--- config.mk ---
export PLATFORM = ihp-sg13g2
export DESIGN_NAME = vend_uart_ctrl
export DESIGN_NICKNAME = d
export VERILOG_FILES = /design/src/rtl/vend_uart_ctrl.sv
export SDC_FILE = /design/constraint.sdc
export NUM_CORES = 1
export LEC_CHECK = 0
export BUFFER_PORTS_ARGS = -buffer_cell sg13g2_buf_2
export CAP_MARGIN = 5
export CORE_MARGIN = 20
export CORE_UTILIZATION = 55
export CTS_BUF_LIST = sg13g2_buf_16
export CTS_CLUSTER_SIZE = 8
export DETAILED_ROUTE_END_ITERATION = 6
export PLACE_DENSITY_LB_ADDON = 0.3
export SYNTH_ARGS = -nofsm -noshare
export SYNTH_HDL_FRONTEND = slang
export SYNTH_SLANG_ARGS = --single-unit
--- constraint.sdc ---
create_clock -name clk_i -period 3.6 [get_ports clk_i]
set_clock_uncertainty 0.15 [all_clocks]
set_input_delay 0 -clock clk_i [delete_from_list [all_inputs] [get_ports clk_i]]
set_output_delay 0 -clock clk_i [all_outputs]
set_load 0.01 [all_outputs]
--- src/rtl/vend_uart_ctrl.sv ---
// Vending-machine command sequencer: decodes UART command bytes into credit,
// item selection, dispenser handshake and change. Optional macro: VEND_TIMEOUT_EN.
module vend_uart_ctrl #(
    parameter logic [7:0]  PRICE          = 8'd65,
    parameter logic [7:0]  MAX_CREDIT     = 8'd200,
    parameter logic [31:0] TIMEOUT_CYCLES = 32'd1_000_000_000
) (
    input  logic       clk_i,
    input  logic       reset_i,
    input  logic [7:0] rx_data_i,
    input  logic       rx_valid_i,
    output logic       vend_req_o,
    output logic [1:0] vend_item_o,
    input  logic       vend_ack_i,
    output logic [7:0] change_o,
    output logic       change_valid_o,
    output logic [7:0] credit_o,
    output logic       busy_o,
    output logic       reject_o
);

    typedef enum logic [1:0] {
        IDLE      = 2'd0,
        CREDIT    = 2'd1,
        VEND_WAIT = 2'd2,
        CHANGE    = 2'd3
    } state_t;

    state_t     state_q, state_d;
    logic [7:0] credit_q, credit_d;
    logic       vend_req_q, vend_req_d;
    logic [1:0] vend_item_q, vend_item_d;
    logic [7:0] change_q, change_d;
    logic       change_valid_q, change_valid_d;
    logic       reject_q, reject_d;
    logic       busy_q, busy_d;

    logic       is_coin, is_sel, is_cancel;
    logic [7:0] coin_val;
    logic [1:0] sel_item;
    logic [8:0] coin_sum;
    logic       coin_fits;
    logic       timeout_hit;

    always_comb begin
        is_coin   = 1'b0;
        is_sel    = 1'b0;
        is_cancel = 1'b0;
        coin_val  = 8'd0;
        sel_item  = 2'd0;
        case (rx_data_i)
            8'h6e: begin is_coin = 1'b1; coin_val = 8'd5;  end
            8'h64: begin is_coin = 1'b1; coin_val = 8'd10; end
            8'h71: begin is_coin = 1'b1; coin_val = 8'd25; end
            8'h31: begin is_sel = 1'b1; sel_item = 2'd0; end
            8'h32: begin is_sel = 1'b1; sel_item = 2'd1; end
            8'h33: begin is_sel = 1'b1; sel_item = 2'd2; end
            8'h34: begin is_sel = 1'b1; sel_item = 2'd3; end
            8'h63: is_cancel = 1'b1;
            default: ;
        endcase
    end

    // Nine-bit sum so a coin near the ceiling cannot wrap into a small credit.
    assign coin_sum  = {1'b0, credit_q} + {1'b0, coin_val};
    assign coin_fits = (coin_sum <= {1'b0, MAX_CREDIT});

`ifdef VEND_TIMEOUT_EN
    logic [31:0] tmo_cnt_q, tmo_cnt_d;

    assign timeout_hit = (state_q == CREDIT) && (tmo_cnt_q == TIMEOUT_CYCLES - 32'd1);

    always_comb begin
        tmo_cnt_d = 32'd0;
        if (state_q == CREDIT && !rx_valid_i && !timeout_hit) begin
            tmo_cnt_d = tmo_cnt_q + 32'd1;
        end
    end

    always_ff @(posedge clk_i or posedge reset_i) begin
        if (reset_i) begin
            tmo_cnt_q <= 32'd0;
        end else begin
            tmo_cnt_q <= tmo_cnt_d;
        end
    end
`else
    logic unused_timeout;
    assign unused_timeout = ^TIMEOUT_CYCLES;
    assign timeout_hit    = 1'b0;
`endif

    always_comb begin
        state_d        = state_q;
        credit_d       = credit_q;
        vend_req_d     = vend_req_q;
        vend_item_d    = vend_item_q;
        change_d       = 8'd0;
        change_valid_d = 1'b0;
        reject_d       = 1'b0;
        case (state_q)
            IDLE, CREDIT: begin
                if (rx_valid_i) begin
                    if (is_coin) begin
                        if (coin_fits) begin
                            credit_d = coin_sum[7:0];
                            state_d  = CREDIT;
                        end else begin
                            reject_d = 1'b1;
                        end
                    end else if (is_sel) begin
                        if (credit_q >= PRICE) begin
                            credit_d    = credit_q - PRICE;
                            vend_item_d = sel_item;
                            vend_req_d  = 1'b1;
                            state_d     = VEND_WAIT;
                        end else begin
                            reject_d = 1'b1;
                        end
                    end else if (is_cancel && credit_q != 8'd0) begin
                        state_d        = CHANGE;
                        change_d       = credit_q;
                        change_valid_d = 1'b1;
                    end
                end else if (timeout_hit) begin
                    state_d        = CHANGE;
                    change_d       = credit_q;
                    change_valid_d = 1'b1;
                end
            end
            VEND_WAIT: begin
                // Bytes are dropped here; only the acknowledge advances the state.
                if (vend_ack_i) begin
                    vend_req_d = 1'b0;
                    if (credit_q != 8'd0) begin
                        state_d        = CHANGE;
                        change_d       = credit_q;
                        change_valid_d = 1'b1;
                    end else begin
                        state_d = IDLE;
                    end
                end
            end
            CHANGE: begin
                credit_d = 8'd0;
                state_d  = IDLE;
            end
            default: state_d = IDLE;
        endcase
        busy_d = (state_d == VEND_WAIT) || (state_d == CHANGE);
    end

    always_ff @(posedge clk_i or posedge reset_i) begin
        if (reset_i) begin
            state_q        <= IDLE;
            credit_q       <= 8'd0;
            vend_req_q     <= 1'b0;
            vend_item_q    <= 2'd0;
            change_q       <= 8'd0;
            change_valid_q <= 1'b0;
            reject_q       <= 1'b0;
            busy_q         <= 1'b0;
        end else begin
            state_q        <= state_d;
            credit_q       <= credit_d;
            vend_req_q     <= vend_req_d;
            vend_item_q    <= vend_item_d;
            change_q       <= change_d;
            change_valid_q <= change_valid_d;
            reject_q       <= reject_d;
            busy_q         <= busy_d;
        end
    end

    assign vend_req_o     = vend_req_q;
    assign vend_item_o    = vend_item_q;
    assign change_o       = change_q;
    assign change_valid_o = change_valid_q;
    assign credit_o       = credit_q;
    assign busy_o         = busy_q;
    assign reject_o       = reject_q;

endmodule

==> Flow_metrics.wiki, run 1 <==
{| class="wikitable"
! Metric !! Value
|-
| Area of the mapped netlist || around 2800 sq um
|-
| Number of global-route vias before repair || roughly 1400
|-
| Synthesized area per cell || between 10 and 15 sq um
|-
| Count of clock tree sinks || 23
|-
| Number of warnings issued by yosys || 1
|-
| Period utilization || 60.06%
|-
| Setup Total Neg Slack || 0 ps
|-
| Clock share of power || 33.2%
|-
| Root buffer selected by CTS || buf_16
|-
| Kind of cell adding the most delay to the critical path || compound AO/OA/AOI/OAI gates
|-
| Global-route wire length before repair || approximately 9 mm
|-
| Post-DR vias/cell || roughly 6.5
|-
| Top fanout value on the critical path || 8
|-
| Overall via count from detail_route || approximately 1500
|-
| Hold WC Path Type || in2reg
|-
| Minimum setup slack after placement || roughly 1700 ps
|-
| Data required time of the worst path || about 3500 ps
|-
| Crit-path cells || dlygate4sd3_1, buf_2, nor2b_2, nand4_1, a21oi_2, a21o_1, a221oi_1, o21ai_1, a21oi_2, nor4_2, mux2_1
|-
| Sort of element at the end of the critical path || register
|-
| Share of power burned in combinational logic || 17.8%
|-
| # fillers || around 250
|-
| FMAX || 0.4625 GHz
|-
| Metal4 routed wirelength || about 280 microns
|-
| Final total power || roughly 0.00083 W
|-
| Final Wtd Congestion || 0.5187
|-
| Worst Setup Path Type || in2reg
|-
| Leading cell types in the layout, fill and taps excluded || 33 x buf_2, 23 x a21oi_1, 23 x dfrbpq_1
|-
| I/O pins || 34
|-
| Clock network latency to the later pin of the worst-skew pair || around 130 ps
|-
| Total die area || 12400 sq um
|-
| Overflow after GRT || 0
|-
| Overall global routing resource usage || 6.537%
|-
| Internal portion of total power || 0.0006430 W
|-
| Number of storage elements in the synthesis netlist || 23
|-
| Final worst hold slack || between 20 and 25 ps
|-
| Hold violation total from the final report || 0
|-
| CTS clk-pin slew, worst paths || 20 ps
|-
| Number of hold-repair buffers added at the cts stage || 3
|-
| Antenna Cells || 0
|-
| Power Density || around 250 nW/um^2
|-
| Maximum level of the CTS H-tree || 2
|-
| Area of the multi-input gates || approximately 1500 sq um
|-
| Post CTS Setup Buffer Count || 0
|-
| Number of max-fanout violations in the final report || 0
|-
| Maximum count of clock buffers along a single path || 2
|-
| Seq/Total Area, Yosys || 40.22%
|-
| Flip-flop and latch area || 1127 sq um
|-
| Max-cap violation count || 0
|-
| Pin count of the biggest net entering global routing || 9
|-
| Overall die width || between 100 and 150 microns
|-
| Origin of the worst min-delay path || rx_data_i[3]
|-
| Reg power frac || between 40% and 50%
|-
| DR WL Metal3 || roughly 2.4 mm
|-
| LEAKAGE || 111.8 nW
|-
| Routed length per placed instance || 24.06 microns
|-
| RSZ-0062 raised after global routing || false
|-
| Crit path DAT || between 2000 and 2500 ps
|-
| Number of nets in the synthesized netlist || approximately 210
|-
| Detailed-route DRC error count || 0
|-
| Worst path buffer plus inverter count || 2
|-
| Quantity of gates resized following cts || 0
|-
| Non-Filler Cell Area, Final || 3344 sq um
|-
| Number of buffers added on ports || 33
|-
| Worst setup startpoint || rx_data_i[0]
|-
| Switching power total || ~0.00019 W
|-
| Critical Path Start Type || input pin
|-
| Number of nets with antenna violations after detailed routing || 0
|-
| Initial Util || 57.96%
|-
| Post-layout min period || between 2000 and 2500 ps
|-
| Synthesis-to-layout area growth || 19.37%
|-
| Result of the run || completed
|-
| Post-route setup slack || around 1400 ps
|-
| Total number of nets in the final design || around 250
|-
| Leading cell type in the layout, fill and taps excluded || buf_2
|-
| Core area || 4834 sq um
|-
| DP HPWL || 4.570 mm
|-
| Delay of the slowest cell on the worst path || around 360 ps
|-
| Row count || 18
|-
| Worst R2R Start || credit_o[3]$_DFFE_PP0P_
|-
| Number of instances in the synthesized netlist || 195
|-
| Final Max Tran Viols || 0
|-
| Height of the chip || approximately 110 microns
|-
| TritonCTS clock tree || built
|-
| Worst vdd ir || about 1.1 mV
|-
| Initial antenna violation count || 0
|-
| Layout cell share with drive strength beyond 1 || approximately a fifth
|-
| Taps Inserted || 0
|-
| Iteration-0 DRC count of the detailed router || 117
|-
| Routed Metal2 length || between 2 and 3 mm
|-
| Cell with the biggest individual delay on the critical path || dlygate4sd3_1
|-
| Share of total power consumed by net switching || between 20 and 25%
|-
| Headroom to the max-slew limit || a little under nine tenths
|-
| Detailed-route wire length || 5.653 mm
|-
| Post-synthesis cell type count || 31
|-
| Post-detailed-placement cell area || ~3100 sq um
|-
| Final setup vio count || 0
|-
| Number of buffers added by the clock tree synthesis step || 5
|-
| Transition at the pin with the smallest max-transition slack || about 370 ps
|-
| First-pass iteration count of the detailed router || 4
|-
| Most numerous cell on the critical path || a21oi_2
|}
-- power groups by stage --
stage / Combinational, W / Clock (W) / Sequential [W]
after floorplan: 0.0000927 / 0 / 0.000405
after global placement: 0.000141 / 0 / 0.000407
after detailed placement: 0.000144 / 0 / 0.000408
after CTS: 0.000147 / 0.000279 / 0.000406
after global routing: 0.000165 / 0.000289 / 0.000410
final: 0.000148 / 0.000276 / 0.000406
-- cell type report --
| type | instances | area share [%] |
|---|---|---|
| clock buffers | 5 | 6.782 |
| inverters | 11 | 1.791 |
| clock inverters | 1 | 0.1628 |
| repair buffers | 41 | 11.50 |
| multi-input cells | 154 | 46.07 |
| flip-flops and latches | 23 | 33.69 |
-- tightest hold or removal path, cell delays in order --
cell,delay [ps]
buf_2,80
nor4_1,70
nand2b_1,70
nand2_1,50
-- cells in the mapped netlist, drive strengths merged --
cell type / count / share of area [%]
a21oi: 26 / 9.0
dfrbpq: 23 / 40
nand2: 20 / 5.2
o21ai: 17 / 5.5
nor2: 14 / 3.8
inv: 11 / 2.1
nand3: 9 / 2.9
nand2b: 8 / 2.6
a21o: 7 / 3.2
buf: 7 / 2.7
nor3: 7 / 2.3
or2: 6 / 1.9
a22oi: 5 / 1.9
and2: 5 / 1.6
a221oi: 4 / 2.1
mux2: 4 / 2.7
nand4: 4 / 1.6
nor2b: 4 / 1.7
nor4: 4 / 2.3
nand3b: 3 / 1.4
or3: 3 / 1.4
and4: 2 / 1.0
or4: 1 / 0.52
xnor2: 1 / 0.52
-- per-stage QoR --
stage	cells	utilization, %
5_1_grt	235	69.18
4_1_cts	235	69.18
6_report	235	69.18
2_1_floorplan	195	-
3_5_place_dp	226	63.36
3_3_place_gp	226	63.36
-- state kept, by name, summed over array words and instances (netlist names) --
name and cells:
credit_o 8, change_o 8, vend_item_o 2, busy_o 1, reject_o 1, change_valid_o 1, vend_req_o 1, state_q 1
-- kinds of logic after synthesis --
kind of cell,after synthesis,share of synthesized area (%)
compound gates,59,21.69
xor+xnor,1,0.5182
buf+inv,18,4.793
flops,23,40.22
mux,4,2.656
simple gates,90,30.12
-- metal layers --
| metal | part of all wire (%) | vias to the layer above | GRT usage [%] |
|---|---|---|---|
| Metal5 | 0 | - | 0 |
| Metal1 | - | 795 | - |
| Metal2 | 53 | 690 | 17.41 |
| Metal3 | 42 | 54 | 9.667 |
| Metal4 | 4.9 | 0 | 0.1179 |
-- path summary, 6_finish.rpt --
check / to / slack (ps) / depth (start not counted)
setup / recovery: credit_o[1]$_DFFE_PP0P_ / 1440 / 11
hold / removal: change_valid_o$_DFF_PP0_ / 20 / 4
setup reg to reg: credit_o[4]$_DFFE_PP0P_ / 1690 / 9
hold reg to reg: vend_req_o$_DFFE_PP0P_ / 150 / 2
max in group asynchronous: credit_o[1]$_DFFE_PP0P_ / 2860 / 4
min in group asynchronous: change_o[5]$_DFF_PP0_ / 140 / 3
No activity file was read; power rests on OpenSTA's default activity.
==> inputs of run 2 (changes only) <==
--- a/config.mk
+++ b/config.mk
@@ -8,7 +8,7 @@
 export BUFFER_PORTS_ARGS = -buffer_cell sg13g2_buf_2
 export CAP_MARGIN = 5
 export CORE_MARGIN = 20
-export CORE_UTILIZATION = 55
+export CORE_UTILIZATION = 50
 export CTS_BUF_LIST = sg13g2_buf_16
 export CTS_CLUSTER_SIZE = 8
 export DETAILED_ROUTE_END_ITERATION = 6
==> constraint.sdc (replaced) <==
create_clock -name clk_i -period 1.7 [get_ports clk_i]
set_clock_uncertainty 0.15 [all_clocks]
set_input_delay 0 -clock clk_i [delete_from_list [all_inputs] [get_ports clk_i]]
set_output_delay 0 -clock clk_i [all_outputs]
set_load 0.01 [all_outputs]
==> run 2 against run 1 <==
- final area is 10% higher
- count of clock-buffer cells in the layout unchanged
- highest routed layer unchanged
- worst setup slack got worse by 1400 ps
- combinational power increased to 2.6 times the previous value
- sequential power increased by 110%
- core utilization is 0.32 points lower
- sequential cell count did not move
- largest power group unchanged
- hold slack gained 7.2 ps
- register-to-register slack lost 1600 ps
==> Flow_metrics.wiki, run 2 (synthesis results as in run 1) <==
{| class="wikitable"
! Metric !! Value
|-
| Antenna Cells || 0
|-
| Post-layout min period || approximately 1600 ps
|-
| Synthesis-to-layout area growth || 31.35%
|-
| R2r worst-path depth || 10
|-
| Total number of nets in the final design || about 290
|-
| Crit-path cells || buf_2, inv_2, a21oi_2, a21oi_2, buf_1, a22oi_1, o21ai_1, a21oi_2, nor4_2, mux2_1
|-
| Routed length per placed instance || between 20 and 25 microns
|-
| RSZ-0062 raised after global routing || true
|-
| Most numerous cell on the critical path || a21oi_2
|-
| Iteration-0 DRC count of the detailed router || 97
|-
| FMAX || between 0.6 and 0.7 GHz
|-
| Minimum setup slack after placement || -5.340 ps
|-
| Leading cell type in the layout, fill and taps excluded || buf_2
|-
| Maximum count of clock buffers along a single path || 2
|-
| Final Wtd Congestion || about 0.52
|-
| Critical Path Start Type || register
|-
| Overall die width || 114.9 microns
|-
| LEAKAGE || about 120 nW
|-
| Worst Setup Path Type || reg2reg
|-
| Clock network latency to the later pin of the worst-skew pair || between 100 and 150 ps
|-
| Delay of the slowest cell on the worst path || 200 ps
|-
| Maximum level of the CTS H-tree || 2
|-
| Max-cap violation count || 0
|-
| Top fanout value on the critical path || 4
|-
| Post-DR vias/cell || between 6 and 7
|-
| Pin count of the biggest net entering global routing || 9
|-
| Cell with the biggest individual delay on the critical path || dfrbpq_2
|-
| Row count || 19
|-
| Initial antenna violation count || 0
|-
| Core area || 5343 sq um
|-
| Detailed-route wire length || around 6.1 mm
|-
| Final Max Tran Viols || 0
|-
| Power Density || around 500 nW/um^2
|-
| Headroom to the max-slew limit || 89.87%
|-
| Data required time of the worst path || between 1500 and 2000 ps
|-
| Height of the chip || between 100 and 150 microns
|-
| Number of nets with antenna violations after detailed routing || 0
|-
| Result of the run || completed
|-
| DP HPWL || about 4.8 mm
|-
| CTS clk-pin slew, worst paths || 20 ps
|-
| Sort of element at the end of the critical path || register
|-
| Worst vdd ir || approximately 2.3 mV
|-
| Final setup vio count || 0
|-
| Post-layout utilization of the core || 68.86%
|-
| Number of max-fanout violations in the final report || 0
|-
| Taps Inserted || 0
|-
| Detailed-route DRC error count || 0
|-
| Layout cell share with drive strength beyond 1 || a little under a quarter
|-
| Post-route setup slack || roughly 71 ps
|-
| Global-route wire length before repair || slightly above 9 mm
|-
| TritonCTS clock tree || built
|-
| Overall global routing resource usage || under 10%
|-
| Total die area || ~13000 sq um
|-
| Overall via count from detail_route || between 1500 and 2000
|-
| Hold violation total from the final report || 0
|-
| Period utilization || 95.83%
|-
| Crit path DAT || 1500 ps
|-
| Leading cell types in the layout, fill and taps excluded || 38 x buf_2, 36 x buf_1, 22 x a21oi_1
|-
| Hold WC Path Type || in2reg
|-
| Number of global-route vias before repair || 1582
|-
| Count of clock tree sinks || 23
|-
| Initial Util || a little over half
|-
| Transition at the pin with the smallest max-transition slack || between 200 and 300 ps
|-
| Count of cells along the worst hold path || 4
|-
| Root buffer selected by CTS || buf_16
|-
| Overflow after GRT || 0
|-
| Setup Total Neg Slack || 0 ps
|-
| I/O pins || 34
|-
| First-pass iteration count of the detailed router || 4
|-
| Number of buffers added on ports || 33
|-
| # fillers || between 200 and 300
|-
| Number of buffers added by the clock tree synthesis step || 5
|}
==> run 2: cell types whose count changed in the layout (fill, tap and decap cells not counted), moves of 2 or more <==
cell	previous run	this run
buf_1	5	36
buf_2	33	38
dfrbpq_1	23	21
dfrbpq_2	0	2
nor2_1	13	11
nor2_2	1	3
==> run 2: through the flow <==
step,total power [W],hold slack (ps),cells,instance area (sq um)
after global placement,0.001210,-5.095,261,3349
final,0.001821,28.25,273,3680
after detailed placement,0.001213,-2.675,261,3349
after global routing,0.001887,47.25,273,3680
after CTS,0.001808,23.42,270,3631
after floorplan,0.001054,-81.10,195,2801
==> run 2: final timing paths <==
check / from / endpoint / slack, ps
setup / recovery: credit_o[1]$_DFFE_PP0P_ / credit_o[1]$_DFFE_PP0P_ / 70
setup reg to reg: credit_o[1]$_DFFE_PP0P_ / credit_o[1]$_DFFE_PP0P_ / 70
hold reg to reg: vend_item_o[0]$_DFFE_PP0P_ / vend_item_o[0]$_DFFE_PP0P_ / 160
min in group asynchronous: reset_i / credit_o[2]$_DFFE_PP0P_ / 70
hold / removal: rx_data_i[1] / vend_item_o[0]$_DFFE_PP0P_ / 30
max in group asynchronous: reset_i / credit_o[1]$_DFFE_PP0P_ / 1030
==> run 2: power by group <==
group	switching, W	internal (W)
Combinational	0.000214	0.000169
Clock	0.000159	0.000429
Sequential	0.0000449	0.000806
==> run 2: timing repair <==
action	CTS	global route
endpoints found under the setup margin	0	10
hold endpoints to repair	4	0
setup buffers	0	3
resized for setup	0	8
hold buffers	3	0
==> run 2: per-layer routing <==
layer   global-route usage, %  share of wire [%]  wire length [microns]
Metal2                  15.96                 52                   3125
Metal3                  10.32                 44                   2636
Metal5                      0                  0                      0
Metal4                      0                4.8                    290
==> run 2: area by class of cell <==
type | instances | area, sq um | area share [%]
clock buffer | 5 | 226.8 | 6.164
clock inverter | 1 | 5.443 | 0.1479
inverter | 11 | 61.69 | 1.677
multi-input combinational | 154 | 1562 | 42.46
sequential | 23 | 1130 | 30.72
timing repair buffer | 79 | 693.1 | 18.84
==> run 2: critical path, delay by kind of cell (launching register included) <==
kind / cells / cell delay (ps)
mux: 1 / 180
simple gates: 1 / 170
buf+inv: 3 / 250
flops: 1 / 200
compound gates: 5 / 550
==> inputs of run 3 (changes only) <==
--- a/config.mk
+++ b/config.mk
@@ -8,7 +8,7 @@
 export BUFFER_PORTS_ARGS = -buffer_cell sg13g2_buf_2
 export CAP_MARGIN = 5
 export CORE_MARGIN = 20
-export CORE_UTILIZATION = 50
+export CORE_UTILIZATION = 45
 export CTS_BUF_LIST = sg13g2_buf_16
 export CTS_CLUSTER_SIZE = 8
 export DETAILED_ROUTE_END_ITERATION = 6
==> run 3 against run 2 <==
- critical path depth is 1 lower
- non-clock buffer count is 2 higher
- global-route usage is 0.24 points lower
- register-to-register slack worse by 40 ps
- hold slack better by 20 ps
- largest cell class unchanged
- highest routed layer unchanged
==> Flow_metrics.wiki, run 3 (synthesis results as in run 1) <==
{| class="wikitable"
! Metric !! Value
|-
| Post-layout utilization of the core || about three fifths
|-
| First-pass iteration count of the detailed router || 4
|-
| Worst vdd ir || between 3 and 4 mV
|-
| TritonCTS clock tree || built
|-
| Hold violation total from the final report || 0
|-
| Maximum count of clock buffers along a single path || 2
|-
| Final worst hold slack || between 40 and 50 ps
|-
| Row count || 20
|-
| Detailed-route wire length || about 6.0 mm
|-
| Maximum level of the CTS H-tree || 2
|-
| Global-route wire length before repair || between 9 and 10 mm
|-
| Delay of the slowest cell on the worst path || about 200 ps
|-
| Overall via count from detail_route || about 1600
|-
| FMAX || around 0.60 GHz
|-
| Root buffer selected by CTS || buf_16
|-
| Overall global routing resource usage || between 6 and 7%
|-
| Top fanout value on the critical path || 8
|-
| I/O pins || 34
|-
| Number of nets with antenna violations after detailed routing || 0
|-
| Crit path DAT || approximately 1500 ps
|-
| Final Wtd Congestion || slightly above 0.5
|-
| Core area || between 5000 and 6000 sq um
|-
| Iteration-0 DRC count of the detailed router || 120
|-
| Total die area || about 14000 sq um
|-
| LEAKAGE || roughly 160 nW
|-
| Hold WC Path Type || in2reg
|-
| Number of max-fanout violations in the final report || 0
|-
| Post-layout min period || approximately 1700 ps
|-
| Overall die width || roughly 120 microns
|-
| Pin count of the biggest net entering global routing || 9
|-
| Synthesis-to-layout area growth || 31.67%
|-
| Initial Util || between 40% and 50%
|-
| Post-DR vias/cell || 5.982
|-
| Worst Setup Path Type || reg2reg
|-
| Clock network latency to the later pin of the worst-skew pair || about 130 ps
|-
| Number of buffers added by the clock tree synthesis step || 5
|-
| Final Max Tran Viols || 0
|-
| Headroom to the max-slew limit || between 90% and 100%
|-
| Power Density || ~490 nW/um^2
|-
| Number of global-route vias before repair || 1740
|-
| Crit-path cells || nand4_1, buf_2, o21ai_1, nand2_2, a221oi_1, o21ai_1, a21oi_2, nor4_2, mux2_1
|-
| DP HPWL || roughly 5.0 mm
|-
| Leading cell types in the layout, fill and taps excluded || 40 x buf_2, 36 x buf_1, 22 x dfrbpq_1
|-
| Overflow after GRT || 0
|-
| Sort of element at the end of the critical path || register
|-
| Most numerous cell on the critical path || o21ai_1
|-
| Height of the chip || 118.9 microns
|-
| Max-cap violation count || 0
|-
| Count of clock tree sinks || 23
|-
| Final setup vio count || 0
|-
| Detailed-route DRC error count || 0
|-
| Total number of nets in the final design || 288
|-
| Data required time of the worst path || about 1600 ps
|-
| Cell with the biggest individual delay on the critical path || dfrbpq_2
|-
| Antenna Cells || 0
|-
| RSZ-0062 raised after global routing || true
|-
| Result of the run || completed
|-
| Critical Path Start Type || register
|-
| CTS clk-pin slew, worst paths || around 20 ps
|-
| Layout cell share with drive strength beyond 1 || between 20% and 30%
|-
| Number of buffers added on ports || 33
|-
| Period utilization || between 90% and 100%
|-
| Routed length per placed instance || around 22 microns
|-
| Taps Inserted || 0
|-
| Transition at the pin with the smallest max-transition slack || 230.2 ps
|-
| Leading cell type in the layout, fill and taps excluded || buf_2
|-
| Initial antenna violation count || 0
|}
[run 3: worst paths after layout]
check | start | endpoint | slack (ps) | cells after the start
min reg2reg | vend_item_o[0]$_DFFE_PP0P_ | vend_item_o[0]$_DFFE_PP0P_ | 160 | 1
min | rx_data_i[6] | vend_item_o[0]$_DFFE_PP0P_ | 50 | 4
max in group asynchronous | reset_i | change_o[2]$_DFF_PP0_ | 590 | 5
max | credit_o[2]$_DFFE_PP0P_ | credit_o[1]$_DFFE_PP0P_ | 40 | 9
min in group asynchronous | reset_i | credit_o[7]$_DFFE_PP0P_ | 370 | 3
max reg2reg | credit_o[2]$_DFFE_PP0P_ | credit_o[1]$_DFFE_PP0P_ | 40 | 9
[run 3: stage by stage]
stage	instance area [sq um]	setup TNS [ps]	worst slack (ps)	cells	total power (W)
2_1_floorplan	2801	0	70.94	195	0.001054
3_3_place_gp	3342	-10.93	-10.93	263	0.001222
3_5_place_dp	3342	-37.48	-37.48	263	0.001219
4_1_cts	3658	0	25.40	274	0.001815
5_1_grt	3689	-365.3	-66.22	275	0.001894
6_report	3689	0	35.09	275	0.001821
[run 3: cell type report]
cell class / count / area (sq um)
Clock buffer: 5 / 226.8
Multi-Input combinational cell: 154 / 1562
Clock inverter: 1 / 5.443
Sequential cell: 23 / 1129
Timing Repair Buffer: 81 / 704.0
Inverter: 11 / 61.69
Fill cell: 344 / 2263
[run 3: repair_timing]
item	CTS	global route
gates resized for setup	2	9
endpoints found under the setup margin	2	15
endpoints found under the hold margin	7	0
hold buffers	4	0
setup buffers	1	1
pin swaps	0	11
[run 3: power breakdown]
part / internal, W / switching (W)
combinational: 0.000171 / 0.000230
sequential: 0.000805 / 0.0000313
clock: 0.000429 / 0.000154
[run 3: routing by layer]
metal   up-vias  GRT usage (%)  routed length, microns
Metal3       39          10.12                    2776
Metal2      732          15.05                    2991
Metal5        -              0                       0
Metal1      874              -                       -
Metal4        0         0.1026                     232
[run 3: worst max-delay path, delay by kind of cell, from the launching register on]
family	cells	cell delay (ps)
compound gates	4	650
simple gates	3	280
flops	1	200
mux	1	150
buf+inv	1	120
